### config.mk
export PLATFORM = asap7
export DESIGN_NAME = bit_serializer_flat
export DESIGN_NICKNAME = d
export VERILOG_FILES = /design/src/rtl/bit_serializer_if.sv /design/src/rtl/bit_serializer.sv /design/src/flat_wrapper.sv
export SDC_FILE = /design/constraint.sdc
export NUM_CORES = 1
export LEC_CHECK = 0
export BUFFER_PORTS_ARGS = -buffer_cell BUFx2_ASAP7_75t_R
export CAP_MARGIN = 30
export CORE_UTILIZATION = 33
export CORNER = BC
export DETAILED_ROUTE_END_ITERATION = 12
export PLACE_DENSITY_LB_ADDON = 0.3
export SETUP_SLACK_MARGIN = 20.0
export SLEW_MARGIN = 10
export SYNTH_ARGS = -nofsm -noshare
export SYNTH_HDL_FRONTEND = slang
export SYNTH_SLANG_ARGS = --single-unit
### constraint.sdc
# times in ps, capacitances in fF
create_clock -name i_clk -period 375 [get_ports i_clk]
set_input_delay 93.75 -clock i_clk [delete_from_list [all_inputs] [get_ports i_clk]]
set_output_delay 93.75 -clock i_clk [all_outputs]
set_load 1 [all_outputs]
### src/rtl/bit_serializer_if.sv
// ---------------------------------------------------------------------------
// bit_serializer_if
//   Parallel-word valid/ready handshake feeding bit_serializer.
//   Members:
//     in_data  [WIDTH] word to serialize      (source -> serializer)
//     in_valid         in_data is valid       (source -> serializer)
//     in_ready         serializer can take it (serializer -> source)
//   Modports: master = word source, slave = serializer.
// ---------------------------------------------------------------------------
interface bit_serializer_if #(
  parameter int WIDTH = 8
);
  logic [WIDTH-1:0] in_data;
  logic             in_valid;
  logic             in_ready;

  modport master (output in_data, output in_valid, input  in_ready);
  modport slave  (input  in_data, input  in_valid, output in_ready);
endinterface

### src/rtl/bit_serializer.sv
// ---------------------------------------------------------------------------
// bit_serializer
//   Takes a parallel word over a valid/ready handshake and shifts it out one
//   bit per bit_en strobe on a single serial line (the pattern detector's
//   serial input), with frame markers for word alignment.
//
//   Parameters:
//     WIDTH     bits per word (2..32)
//     MSB_FIRST 1: bit WIDTH-1 leaves first, 0: bit 0 leaves first
//     IDLE_BIT  level driven on o_ser_bit between words
//
//   Ports:
//     i_clk       clock, rising edge
//     i_rst_n     asynchronous reset, active low
//     i_bit_en    bit-rate strobe; a bit advances only on strobed edges
//     s_in        handshake (in_data / in_valid / in_ready), slave side
//     o_ser_bit   serial data
//     o_ser_valid o_ser_bit carries a word bit
//     o_ser_last  current bit is the last of the word
//     o_busy      a word is loaded and not fully sent
//
//   Build option:
//     BIT_SERIALIZER_BACK2BACK_EN  when defined, a new word may be taken on
//     the strobed edge that retires the last bit, so consecutive words leave
//     with no idle slot between them.
// ---------------------------------------------------------------------------
module bit_serializer #(
  parameter int   WIDTH     = 8,
  parameter int   MSB_FIRST = 1,
  parameter logic IDLE_BIT  = 1'b0
) (
  input  logic             i_clk,
  input  logic             i_rst_n,
  input  logic             i_bit_en,
  bit_serializer_if.slave  s_in,
  output logic             o_ser_bit,
  output logic             o_ser_valid,
  output logic             o_ser_last,
  output logic             o_busy
);

  localparam int CW = $clog2(WIDTH);

  typedef enum logic {
    ST_IDLE  = 1'b0,
    ST_SHIFT = 1'b1
  } state_t;

  state_t           r_state, w_state_nxt;
  logic [WIDTH-1:0] r_shift, w_shift_nxt;
  logic [CW-1:0]    r_cnt,   w_cnt_nxt;

  logic             w_last;
  logic             w_ready;
  logic             w_xfer;
  logic [WIDTH-1:0] w_shift_adv;
  logic             w_out_end;

  // Counter holds the number of bits still to follow the current one.
  assign w_last = (r_cnt == '0);

`ifdef BIT_SERIALIZER_BACK2BACK_EN
  // The strobed edge that retires the last bit can also load the next word.
  assign w_ready = (r_state == ST_IDLE) ||
                   ((r_state == ST_SHIFT) && w_last && i_bit_en);
`else
  assign w_ready = (r_state == ST_IDLE);
`endif

  assign w_xfer        = s_in.in_valid && w_ready;
  assign s_in.in_ready = w_ready;

  // Output end of the register and the shift that moves the next bit there.
  generate
    if (MSB_FIRST != 0) begin : g_msb
      assign w_out_end   = r_shift[WIDTH-1];
      assign w_shift_adv = {r_shift[WIDTH-2:0], 1'b0};
    end else begin : g_lsb
      assign w_out_end   = r_shift[0];
      assign w_shift_adv = {1'b0, r_shift[WIDTH-1:1]};
    end
  endgenerate

  always_ff @(posedge i_clk or negedge i_rst_n) begin
    if (!i_rst_n) begin
      r_state <= ST_IDLE;
      r_shift <= '0;
      r_cnt   <= '0;
    end else begin
      r_state <= w_state_nxt;
      r_shift <= w_shift_nxt;
      r_cnt   <= w_cnt_nxt;
    end
  end

  always_comb begin
    w_state_nxt = r_state;
    w_shift_nxt = r_shift;
    w_cnt_nxt   = r_cnt;
    case (r_state)
      ST_IDLE: begin
        if (w_xfer) begin
          w_shift_nxt = s_in.in_data;
          w_cnt_nxt   = CW'(WIDTH - 1);
          w_state_nxt = ST_SHIFT;
        end
      end
      ST_SHIFT: begin
        // Without a strobe everything holds, stretching the current bit.
        if (i_bit_en) begin
          if (!w_last) begin
            w_shift_nxt = w_shift_adv;
            w_cnt_nxt   = r_cnt - 1'b1;
          end else if (w_xfer) begin
            // Only reachable with back-to-back loading enabled.
            w_shift_nxt = s_in.in_data;
            w_cnt_nxt   = CW'(WIDTH - 1);
          end else begin
            w_state_nxt = ST_IDLE;
          end
        end
      end
      default: w_state_nxt = ST_IDLE;
    endcase
  end

  // All serial outputs come from registers only.
  assign o_ser_valid = (r_state == ST_SHIFT);
  assign o_busy      = (r_state == ST_SHIFT);
  assign o_ser_bit   = (r_state == ST_SHIFT) ? w_out_end : IDLE_BIT;
  assign o_ser_last  = (r_state == ST_SHIFT) && w_last;

endmodule

### src/flat_wrapper.sv
// flat-port wrapper written by rule: the top's interface ports become plain ports
module bit_serializer_flat 
#(
  parameter int   WIDTH     = 8,
  parameter int   MSB_FIRST = 1,
  parameter logic IDLE_BIT  = 1'b0
)
  (i_clk, i_rst_n, i_bit_en, o_ser_bit, o_ser_valid, o_ser_last, o_busy, s_in_in_data, s_in_in_valid, s_in_in_ready);
  bit_serializer_if #(.WIDTH(WIDTH)) s_in_i ();
  input  logic i_clk;
  input  logic i_rst_n;
  input  logic i_bit_en;
  output logic o_ser_bit;
  output logic o_ser_valid;
  output logic o_ser_last;
  output logic o_busy;
  input wire logic [$bits(s_in_i.in_data)-1:0] s_in_in_data;
  input wire logic [$bits(s_in_i.in_valid)-1:0] s_in_in_valid;
  output wire logic [$bits(s_in_i.in_ready)-1:0] s_in_in_ready;
  assign s_in_i.in_data = s_in_in_data;
  assign s_in_i.in_valid = s_in_in_valid;
  assign s_in_in_ready = s_in_i.in_ready;
  bit_serializer #(.WIDTH(WIDTH), .MSB_FIRST(MSB_FIRST), .IDLE_BIT(IDLE_BIT)) u_core (.i_clk(i_clk), .i_rst_n(i_rst_n), .i_bit_en(i_bit_en), .s_in(s_in_i), .o_ser_bit(o_ser_bit), .o_ser_valid(o_ser_valid), .o_ser_last(o_ser_last), .o_busy(o_busy));
endmodule
# Word-level counts from Yosys, hierarchy flattened
# Index checks and enable logic that the tools add are counted.
dict set report op_classes {
  addsub 1
  n_eq_ne 1
  muxes 13
  bitwise_logic 1
  n_reduce_logical 3
}
# cell n
set op_table {}
lappend op_table {{8-bit two-way mux} 3}
lappend op_table {{8-bit one-hot mux with 2 select lines} 1}
lappend op_table {{3-bit two-way mux} 3}
lappend op_table {{3-bit one-hot mux with 2 select lines} 1}
lappend op_table {{1-bit two-way mux} 4}
lappend op_table {{3-bit logical NOT} 1}
lappend op_table {{3-bit by 1-bit subtractor with 3-bit output, second input constant} 1}
lappend op_table {{1-bit logical AND} 2}
lappend op_table {{2-bit inequality test, second input constant} 1}
lappend op_table {{1-bit one-hot mux with 2 select lines} 1}
lappend op_table {{1-bit NOT} 1}
dict set report word_totals {
  ff_bits 12
  in_bits 12
  output_inout_bits 5
  elab_cells 22
}

# Longest topological paths before layout
# Gate-level depths: netlist of run 1.
dict set report depth {
  word_depth 6
  depth_mapped 4
  mapped_depth_nobuf 3
}

# Least setup slack after synthesis of run 1
# Ideal clock, no wire load.
dict set report synth_path {
  path_type {register -> output}
  from {register u_core.r_cnt[0]}
  to {output o_ser_last}
  arrival_time_ps 98.7
  required_time_ps 281.2
  setup_slack_ps 182.6
  path_stages_with_launch 3
  path_buffers 0
  cell_sequence {DFFASRHQNx1 > AND3x2 > AND2x2}
}
dict set report synth_between {
  elab_chain_cells 2
}
# element line
set synth_lines {}
lappend synth_lines {{start, declared} bit_serializer.sv:51} ;# logic [CW-1:0] r_cnt, w_cnt_nxt;
lappend synth_lines {{start signal, assigned} bit_serializer.sv:92} ;# r_cnt <= w_cnt_nxt;
lappend synth_lines {{3-bit logical NOT} bit_serializer.sv:60} ;# assign w_last = (r_cnt == '0);
lappend synth_lines {{1-bit logical AND} bit_serializer.sv:131} ;# assign o_ser_last = (r_state == ST_SHIFT) && w_last;
lappend synth_lines {{end, declared} flat_wrapper.sv:15} ;# output logic o_ser_last;
# Every way passes these cells.

# Worst setup path after layout of run 1
dict set report layout_path {
  from {register u_core.r_state, in the netlist u_core.o_busy}
  to {output o_ser_last}
}
dict set report layout_between {
  elab_chain_cells 1
}
# element line
set layout_lines {}
lappend layout_lines {{start, declared} bit_serializer.sv:49} ;# state_t r_state, w_state_nxt;
lappend layout_lines {{start signal, assigned} bit_serializer.sv:90} ;# r_state <= w_state_nxt;
lappend layout_lines {{1-bit logical AND} bit_serializer.sv:131}
# Every way passes these cells.

==> flow_summary.yaml, run 1 <==
sta:
  clock_skew_ps: 1.720
  period_needed_ps: 254.9
  fmax_mhz: 3923
  fin_tns_setup_ps: 0
  drv_slew: 0
  rsz0062_at_grt: "false"
  worstMarginPinSlew_ps: 75.07
  max_slew_margin: 0.7654
  whs_ps: 42.76
  setup_viol: 0
  final_hold_viol_count: 0
  period_share: 0.6798
power_and_ir_drop:
  ir_drop_mv: 5.948
  p_total_uw: 241.3
  leakagePower_uw: 0.004594
  power_density_nw_per_um2: 19820
routing:
  via_count: 629
  dr.pass1.iters: 2
  avgViaCountPerCell: 5.198
  detail_route.wirelength_um: 153
  first_iter_violations: 24
  drc_errors: 0
  drtAntennaViolNets: 0
  wl_per_cell_um: 1.264
hold_path:
  worstHoldPathCells: 1
  worstHoldStart: "u_core.r_shift[7]$_DFFE_PN0P_"
  hp-class: "flip-flop to flip-flop"
  holdPathEnd: "u_core.r_shift[7]$_DFFE_PN0P_"
final_layout:
  antenna_cells: 0
  nets: 97
  stdcell_count: 121
  fillCellCount: 146
  drive_gt1_frac: 0.3133
  area_growth_pct: 27.29
placement:
  place_congestion: 0.4573
  dp.cells: 118
  port_buffers: 16
  dp_hpwl_um: 123.9
synth:
  synthTopCellsByArea: "DFFASRHQNx1, AOI221x1, NOR2x1, AOI21x1, BUFx6f"
  ys_top_cells_by_count: "DFFASRHQNx1, NOR2x1, AOI221x1"
  syn_inst: 56
  async_reset_ff_frac: 1.000
  synth_top_area_share: 0.4756
  synth_top_area_cell: "DFFASRHQNx1"
  synth.most_common_cell: "DFFASRHQNx1"
  synth_seq_area_share: 0.4756
  ys_types: 23
  netlist_area_sq_um: 9.564
  ys_warn_count: 1
  ys.flop_type: "DFFASRHQNx1"
  avgSynthCellArea_sq_um: 0.1708
  ys_ff_latch: 12
global_routing:
  grt_pass1_wl_um: 254
  grt_use_total: 0.04004
  overflow: 0
  grt_start_max_net_pins: 13
  grt_pass1_vias: 629
outcome:
  status: "finished clean"
clocking:
  cts_setup_buffers: 0
  clock_latency_ps: 29
  cts.sinks: 12
  cts_hold_buf: 0
  cts_tree: "done"
  clk_pin_slew_ps: 15
  cts_buffers: 3
  ctsRootBufferMaster: "BUFx2"
  htree_levels: 1
  clk_path_buf_depth: 2
  ctsResizeCount: 0
worst_setup_path:
  arrival_ps: 161
  endpoint_kind: "output port"
  r2r-end: "u_core.r_shift[0]$_DFFE_PN0P_"
  path_max_fanout: 9
  critPathKind: "flip-flop to output port"
  worst-r2r-cell-count: 3
  critPathRequiredTime_ps: 281
  r2r_setup_slack_ps: 186
  startpoint_type: "flip-flop"
  rr_startpoint: "u_core.o_busy$_DFF_PN0_"
die:
  die_w_um: 7.383
  die_area_sq_um: 54.51
  initial_core_util: 0.3487
  io_pins: 17
  die_y_um: 7.383
  row_count: 19
  core_area_sq_um: 27.43
flow_run:
  maxCapViolations: 0
[worst max path at each step]
stage	startpoint	endpoint
6_report	u_core.o_busy$_DFF_PN0_	o_ser_last
5_1_grt	u_core.o_busy$_DFF_PN0_	o_ser_last
4_1_cts	u_core.o_busy$_DFF_PN0_	o_ser_last
3_5_place_dp	u_core.o_busy$_DFF_PN0_	o_ser_last
3_3_place_gp	u_core.o_busy$_DFF_PN0_	o_ser_last
2_1_floorplan	u_core.r_cnt[0]$_DFFE_PN0P_	o_ser_last
[flip-flops by register name, indices dropped and copies added (netlist names)]
name,flops
u_core.r_cnt,3
u_core.o_busy,1
u_core.r_shift,8
[worst max-delay path: stages, from the launching register on]
cell and delay (ps):
DFFASRHQNx1 73, INVx2 23, AND2x2 21, BUFx2 13
[report_power, final]
part           internal (uW)  switching (uW)  total (uW)
Combinational           48.6            50.9        99.6
Clock                   10.8            14.8        25.6
Sequential              84.7            31.5         116
Total                    144            97.2         241
[layout by cell type, fill, tap and decap left out]
cell type    instances
OR3x1                1
AND5x1               1
NAND2x2              1
NOR3x1               1
INVx1                5
OA21x2               1
OAI21x1              1
INVx2                1
AO32x2               1
AOI221x1             7
AND3x1               3
AO21x1               1
BUFx2               19
DFFASRHQNx1         12
NAND2x1              1
NOR2x1               8
TIEHIx1             12
AND2x2               1
AND3x2               1
OA31x2               1
AO221x1              1
AOI21x1              3
[cell type report]
class,count,area (sq um),area share
tie,12,0.5249,0.04311
sequential,12,4.549,0.3737
clock buffer,3,0.2187,0.01796
tap,38,1.108,0.09102
inverter,6,0.2770,0.02275
timing repair buffer,16,1.166,0.09581
multi-input combinational,34,4.330,0.3557
[metrics by stage]
step                      utilization  area (sq um)  setup slack [ps]
final                          0.4439         12.17             120.1
after global routing           0.4439         12.17             112.3
after detailed placement       0.4359         11.96             154.2
after CTS                      0.4439         12.17             119.1
after floorplan                     -         10.05             182.6
after global placement         0.4359         11.96             156.0
[cell families (layout without fill, tap and decap cells)]
kind of cell    count (synthesis)  after routing  share of synthesized area
other cells                     1             12                   0.004573
buf+inv                         9             25                    0.06707
flops                          12             12                     0.4756
simple gates                   18             18                     0.1829
compound gates                 16             16                     0.2698
[per-layer routing]
layer / wire, um / GRT usage / vias up / share of wire
M7: 0 / 0 / - / 0
M6: 0 / 0 / 0 / 0
M5: 17 / 0.04323 / 0 / 0.11
M4: 15 / 0.01357 / 15 / 0.098
M3: 65 / 0.06387 / 37 / 0.42
M2: 55 / 0.08138 / 333 / 0.36
M1: - / - / 244 / -
Power figures use the tool's default switching activity.
==> run 2, diff against run 1 <==
==> constraint.sdc (replaced) <==
# times in ps, capacitances in fF
create_clock -name i_clk -period 216 [get_ports i_clk]
set_input_delay 54 -clock i_clk [delete_from_list [all_inputs] [get_ports i_clk]]
set_output_delay 54 -clock i_clk [all_outputs]
set_load 1 [all_outputs]
==> run 2 against run 1 <==
Flip-flop and latch count unchanged. Via count up 6.2%. Non-clock buffer count up 5. Count of clock-buffer cells in the layout up 1. First-iteration DRC count unchanged. Sequential share of layout area down 1.8 points. Design area up 5.0%. Sequential power up 53%. Worst setup slack worse by 91 ps. Die area unchanged. Final cell count up 5.0%. Critical endpoint unchanged. Largest cell class unchanged. Highest routed layer unchanged.
==> flow_summary.yaml, run 2 (synthesized netlist as in run 1, its figures left out) <==
power_and_ir_drop:
  power_density_nw_per_um2: 36750
  ir_drop_mv: 11.96
  leakagePower_uw: 0.005118
sta:
  clock_skew_ps: 1.114
  drv_slew: 0
  setup_viol: 0
  fin_tns_setup_ps: 0
  fin_ws_ps: 29.56
  worstMarginPinSlew_ps: 49.82
  fmax_mhz: 5364
  rsz0062_at_grt: "false"
  period_share: 0.8631
  period_needed_ps: 186.4
  max_slew_margin: 0.8443
  final_hold_viol_count: 0
global_routing:
  grt_pass1_wl_um: 275
  grt_use_total: 0.04184
  grt_pass1_vias: 682
  grt_start_max_net_pins: 13
  overflow: 0
routing:
  wl_per_cell_um: 1.283
  drc_errors: 0
  first_iter_violations: 24
  dr.pass1.iters: 2
  avgViaCountPerCell: 5.260
  drtAntennaViolNets: 0
  detail_route.wirelength_um: 163
  via_count: 668
clocking:
  clock_latency_ps: 30
  cts_buffers: 3
  cts_tree: "done"
  cts.sinks: 12
  ctsRootBufferMaster: "BUFx2"
  ctsResizeCount: 0
  htree_levels: 1
  clk_path_buf_depth: 2
  clk_pin_slew_ps: 17
placement:
  pre_cts_ws_ps: 45.15
  place_congestion: 0.4583
  dp_hpwl_um: 128
  port_buffers: 16
final_layout:
  nets: 102
  regMostFlops: "u_core.r_shift"
  drive_gt1_frac: 0.3596
  area_growth_pct: 33.70
  final_cell_mix: "BUFx2, DFFASRHQNx1, TIEHIx1"
  final_common_cell: "BUFx2"
  largest_reg_flops: 8
  antenna_cells: 0
die:
  initial_core_util: 0.3487
  core_area_sq_um: 27.43
  die_y_um: 7.383
  die_area_sq_um: 54.51
  io_pins: 17
  row_count: 19
  die_w_um: 7.383
worst_setup_path:
  r2r-end: "u_core.r_shift[0]$_DFFE_PN0P_"
  rr_startpoint: "u_core.o_busy$_DFF_PN0_"
  critPathRequiredTime_ps: 162
  startpoint_type: "flip-flop"
  critPathKind: "flip-flop to output port"
  endpoint_kind: "output port"
  path_max_fanout: 4
  arrival_ps: 132
  worst-r2r-cell-count: 4
  r2r_setup_slack_ps: 51
outcome:
  status: "finished clean"
flow_run:
  maxCapViolations: 0
hold_path:
  hp-class: "primary input to async pin"
==> run 2: final cells by class <==
class,count,area [sq um]
Inverter,6,0.2770
Tie cell,12,0.5249
Fill cell,143,14.64
Timing Repair Buffer,21,1.604
Multi-Input combinational cell,34,4.330
Clock buffer,4,0.3937
Tap cell,38,1.108
Sequential cell,12,4.549
==> run 2: worst max-delay path, stage by stage (launching register included) <==
cell and delay [ps]:
DFFASRHQNx1 44, AND3x2 29, AND2x2 17, BUFx2 13
==> run 2: stage by stage <==
| stage | area (sq um) | instances | utilization | hold WS (ps) | total power [uW] |
|---|---|---|---|---|---|
| floorplan | 10.05 | 67 | - | 37.10 | 355.7 |
| global placement | 12.04 | 119 | 0.4391 | 42.86 | 382.3 |
| detailed placement | 12.04 | 119 | 0.4391 | 43.19 | 385.3 |
| CTS | 12.79 | 127 | 0.4662 | 24.00 | 473.2 |
| global route | 12.79 | 127 | 0.4662 | 22.59 | 489.2 |
| finish | 12.79 | 127 | 0.4662 | 23.30 | 469.9 |
==> run 2: worst max-delay path by stage <==
stage / from / endpoint
6_report: u_core.r_cnt[0]$_DFFE_PN0P_ / o_ser_last
5_1_grt: u_core.r_cnt[0]$_DFFE_PN0P_ / o_ser_last
4_1_cts: u_core.r_cnt[0]$_DFFE_PN0P_ / o_ser_last
3_5_place_dp: s_in_in_valid / u_core.r_shift[0]$_DFFE_PN0P_
3_3_place_gp: s_in_in_valid / u_core.r_shift[0]$_DFFE_PN0P_
2_1_floorplan: u_core.o_busy$_DFF_PN0_ / u_core.r_shift[0]$_DFFE_PN0P_
==> run 2: report_power, final <==
part	internal (uW)	switching (uW)	total (uW)
sequential	147	30.0	177
clock	39.4	28.0	67.3
combinational	105	121	226
==> run 2: per-layer routing <==
metal  vias to the layer above  wire, um  track usage
M3                          34        74      0.07664
M7                           -         0            0
M5                           0        16      0.03344
M2                         365        57      0.08339
M4                          14        14      0.01437
M1                         255         -            -
M6                           0         0            0
==> run 2: timing repair <==
item / in CTS / in global routing
setup buffers: 4 / 0
endpoints found under the setup margin: 1 / 0
hold buffers: 0 / 0
==> run 3, diff against run 2 <==
--- a/config.mk
+++ b/config.mk
@@ -7,6 +7,7 @@
 export LEC_CHECK = 0
 export BUFFER_PORTS_ARGS = -buffer_cell BUFx2_ASAP7_75t_R
 export CAP_MARGIN = 30
+export CORE_ASPECT_RATIO = 0.8
 export CORE_UTILIZATION = 33
 export CORNER = BC
 export DETAILED_ROUTE_END_ITERATION = 12
@@ -16,3 +17,4 @@
 export SYNTH_ARGS = -nofsm -noshare
 export SYNTH_HDL_FRONTEND = slang
 export SYNTH_SLANG_ARGS = --single-unit
+export TNS_END_PERCENT = 20
==> run 3 against run 2 <==
Sequential share of layout area grew 0.081 points. Global-route usage grew 0.23 points. Flip-flop and latch count is the same. Via count grew 3.9%. Utilization grew 0.17 points. First-iteration DRC count shrank 13%. Sequential power is essentially flat. Critical path type unchanged. Critical endpoint unchanged. Largest cell class unchanged.
==> flow_summary.yaml, run 3 (synthesized netlist as in run 1, its figures left out) <==
clocking:
  ctsRootBufferMaster: "BUFx2"
  clk_pin_slew_ps: 17
  cts_buffers: 3
  htree_levels: 1
  ctsResizeCount: 0
  cts.sinks: 12
  cts_hold_buf: 0
  clock_latency_ps: 30
  clk_path_buf_depth: 2
  cts_tree: "done"
  cts_setup_buffers: 5
routing:
  drtAntennaViolNets: 0
  avgViaCountPerCell: 5.597
  first_iter_violations: 21
  dr.pass1.iters: 2
  drc_errors: 0
  wl_per_cell_um: 1.403
  detail_route.wirelength_um: 174
  via_count: 694
worst_setup_path:
  crit_chain: "AND3x2, AND2x2, BUFx2"
  crit_family: "simple AND/OR/NAND/NOR gates"
  worst-r2r-cell-count: 4
  endpoint_kind: "output port"
  r2r_setup_slack_ps: 46
  cpMaxStageDelayCell: "DFFASRHQNx1"
  startpoint_type: "flip-flop"
  crit_start: "u_core.r_cnt[0]$_DFFE_PN0P_"
  rr_startpoint: "u_core.o_busy$_DFF_PN0_"
  critPathKind: "flip-flop to output port"
  worst-path-buf-inv: 1
  path_max_fanout: 4
  arrival_ps: 135
  max_stage_delay_ps: 46
  r2r-end: "u_core.r_shift[0]$_DFFE_PN0P_"
  critPathRequiredTime_ps: 162
placement:
  port_buffers: 16
  dpl_cell_area_sq_um: 11.93
  dp_hpwl_um: 128
  place_congestion: 0.4589
die:
  die_y_um: 6.815
  core_area_sq_um: 27.26
  initial_core_util: 0.3508
  io_pins: 17
  die_area_sq_um: 54.65
  row_count: 17
  die_w_um: 8.019
outcome:
  status: "finished clean"
sta:
  period_needed_ps: 189.1
  fmax_mhz: 5288
  worstMarginPinSlew_ps: 49.38
  fin_tns_setup_ps: 0
  drv_slew: 0
  max_slew_margin: 0.8457
  setup_viol: 0
  clock_skew_ps: 2.280
  period_share: 0.8756
  rsz0062_at_grt: "false"
  final_hold_viol_count: 0
final_layout:
  antenna_cells: 0
  finalInstanceArea_sq_um: 12.76
  largest_reg_flops: 8
  final_common_cell: "BUFx2"
  nets: 103
  final_cell_mix: "BUFx2, DFFASRHQNx1, TIEHIx1"
  regMostFlops: "u_core.r_shift"
  area_growth_pct: 33.39
  drive_gt1_frac: 0.3667
power_and_ir_drop:
  ir_drop_mv: 5.308
  power_density_nw_per_um2: 37280
  p_total_uw: 475.7
  leakagePower_uw: 0.005195
global_routing:
  grt_use_total: 0.04419
  grt_pass1_wl_um: 288
  grt_start_max_net_pins: 13
  overflow: 0
  grt_pass1_vias: 643
flow_run:
  maxCapViolations: 0
hold_path:
  hp-class: "primary input to async pin"
==> run 3: stage by stage <==
step                std cells  hold slack [ps]  setup slack [ps]    util
floorplan                  67            37.10             57.70       -
global placement          115            43.56             45.92  0.4374
detailed placement        115            43.75             44.11  0.4374
CTS                       124            24.52             26.53  0.4679
global route              124            24.67             22.71  0.4679
finish                    124            24.24             26.88  0.4679
==> run 3: worst max path at each step <==
| stage | cells past startpoint | slack (ps) | end |
|---|---|---|---|
| global placement | 4 | 46 | u_core.r_shift[0]$_DFFE_PN0P_ |
| floorplan | 4 | 58 | u_core.r_shift[0]$_DFFE_PN0P_ |
| CTS | 3 | 27 | o_ser_last |
| finish | 3 | 27 | o_ser_last |
| detailed placement | 4 | 44 | u_core.r_shift[0]$_DFFE_PN0P_ |
| global route | 3 | 23 | o_ser_last |
==> run 3: metal layers <==
| layer | track usage | up-vias | routed length (um) |
|---|---|---|---|
| M7 | 0 | - | 0 |
| M6 | 0 | 0 | 0 |
| M5 | 0.01632 | 0 | 7 |
| M4 | 0.02815 | 9 | 18 |
| M3 | 0.07942 | 38 | 73 |
| M2 | 0.09383 | 390 | 76 |
| M1 | - | 257 | - |
==> run 3: report_power, final <==
group	internal (uW)	total, uW	leakage (uW)	switching [uW]
clock network	39.3	67.7	0.000283	28.4
logic	109	229	0.00347	120
registers	147	179	0.00144	32.5
total	295	476	0.00520	181
==> run 3: final cells by class <==
class / instances / area, sq um
multi-input combinational: 34 / 4.330
tie: 12 / 0.5249
tap: 34 / 0.9914
clock buffer: 4 / 0.3937
timing repair buffer: 22 / 1.691
sequential: 12 / 4.549
fill: 153 / 14.51
inverter: 6 / 0.2770
==> run 3: worst register-to-register path, delay by kind of cell, from the launching register on <==
kind | cells | stage delay [ps]
compound gates | 2 | 66
buf+inv | 1 | 20
flops | 1 | 53
simple gates | 1 | 19
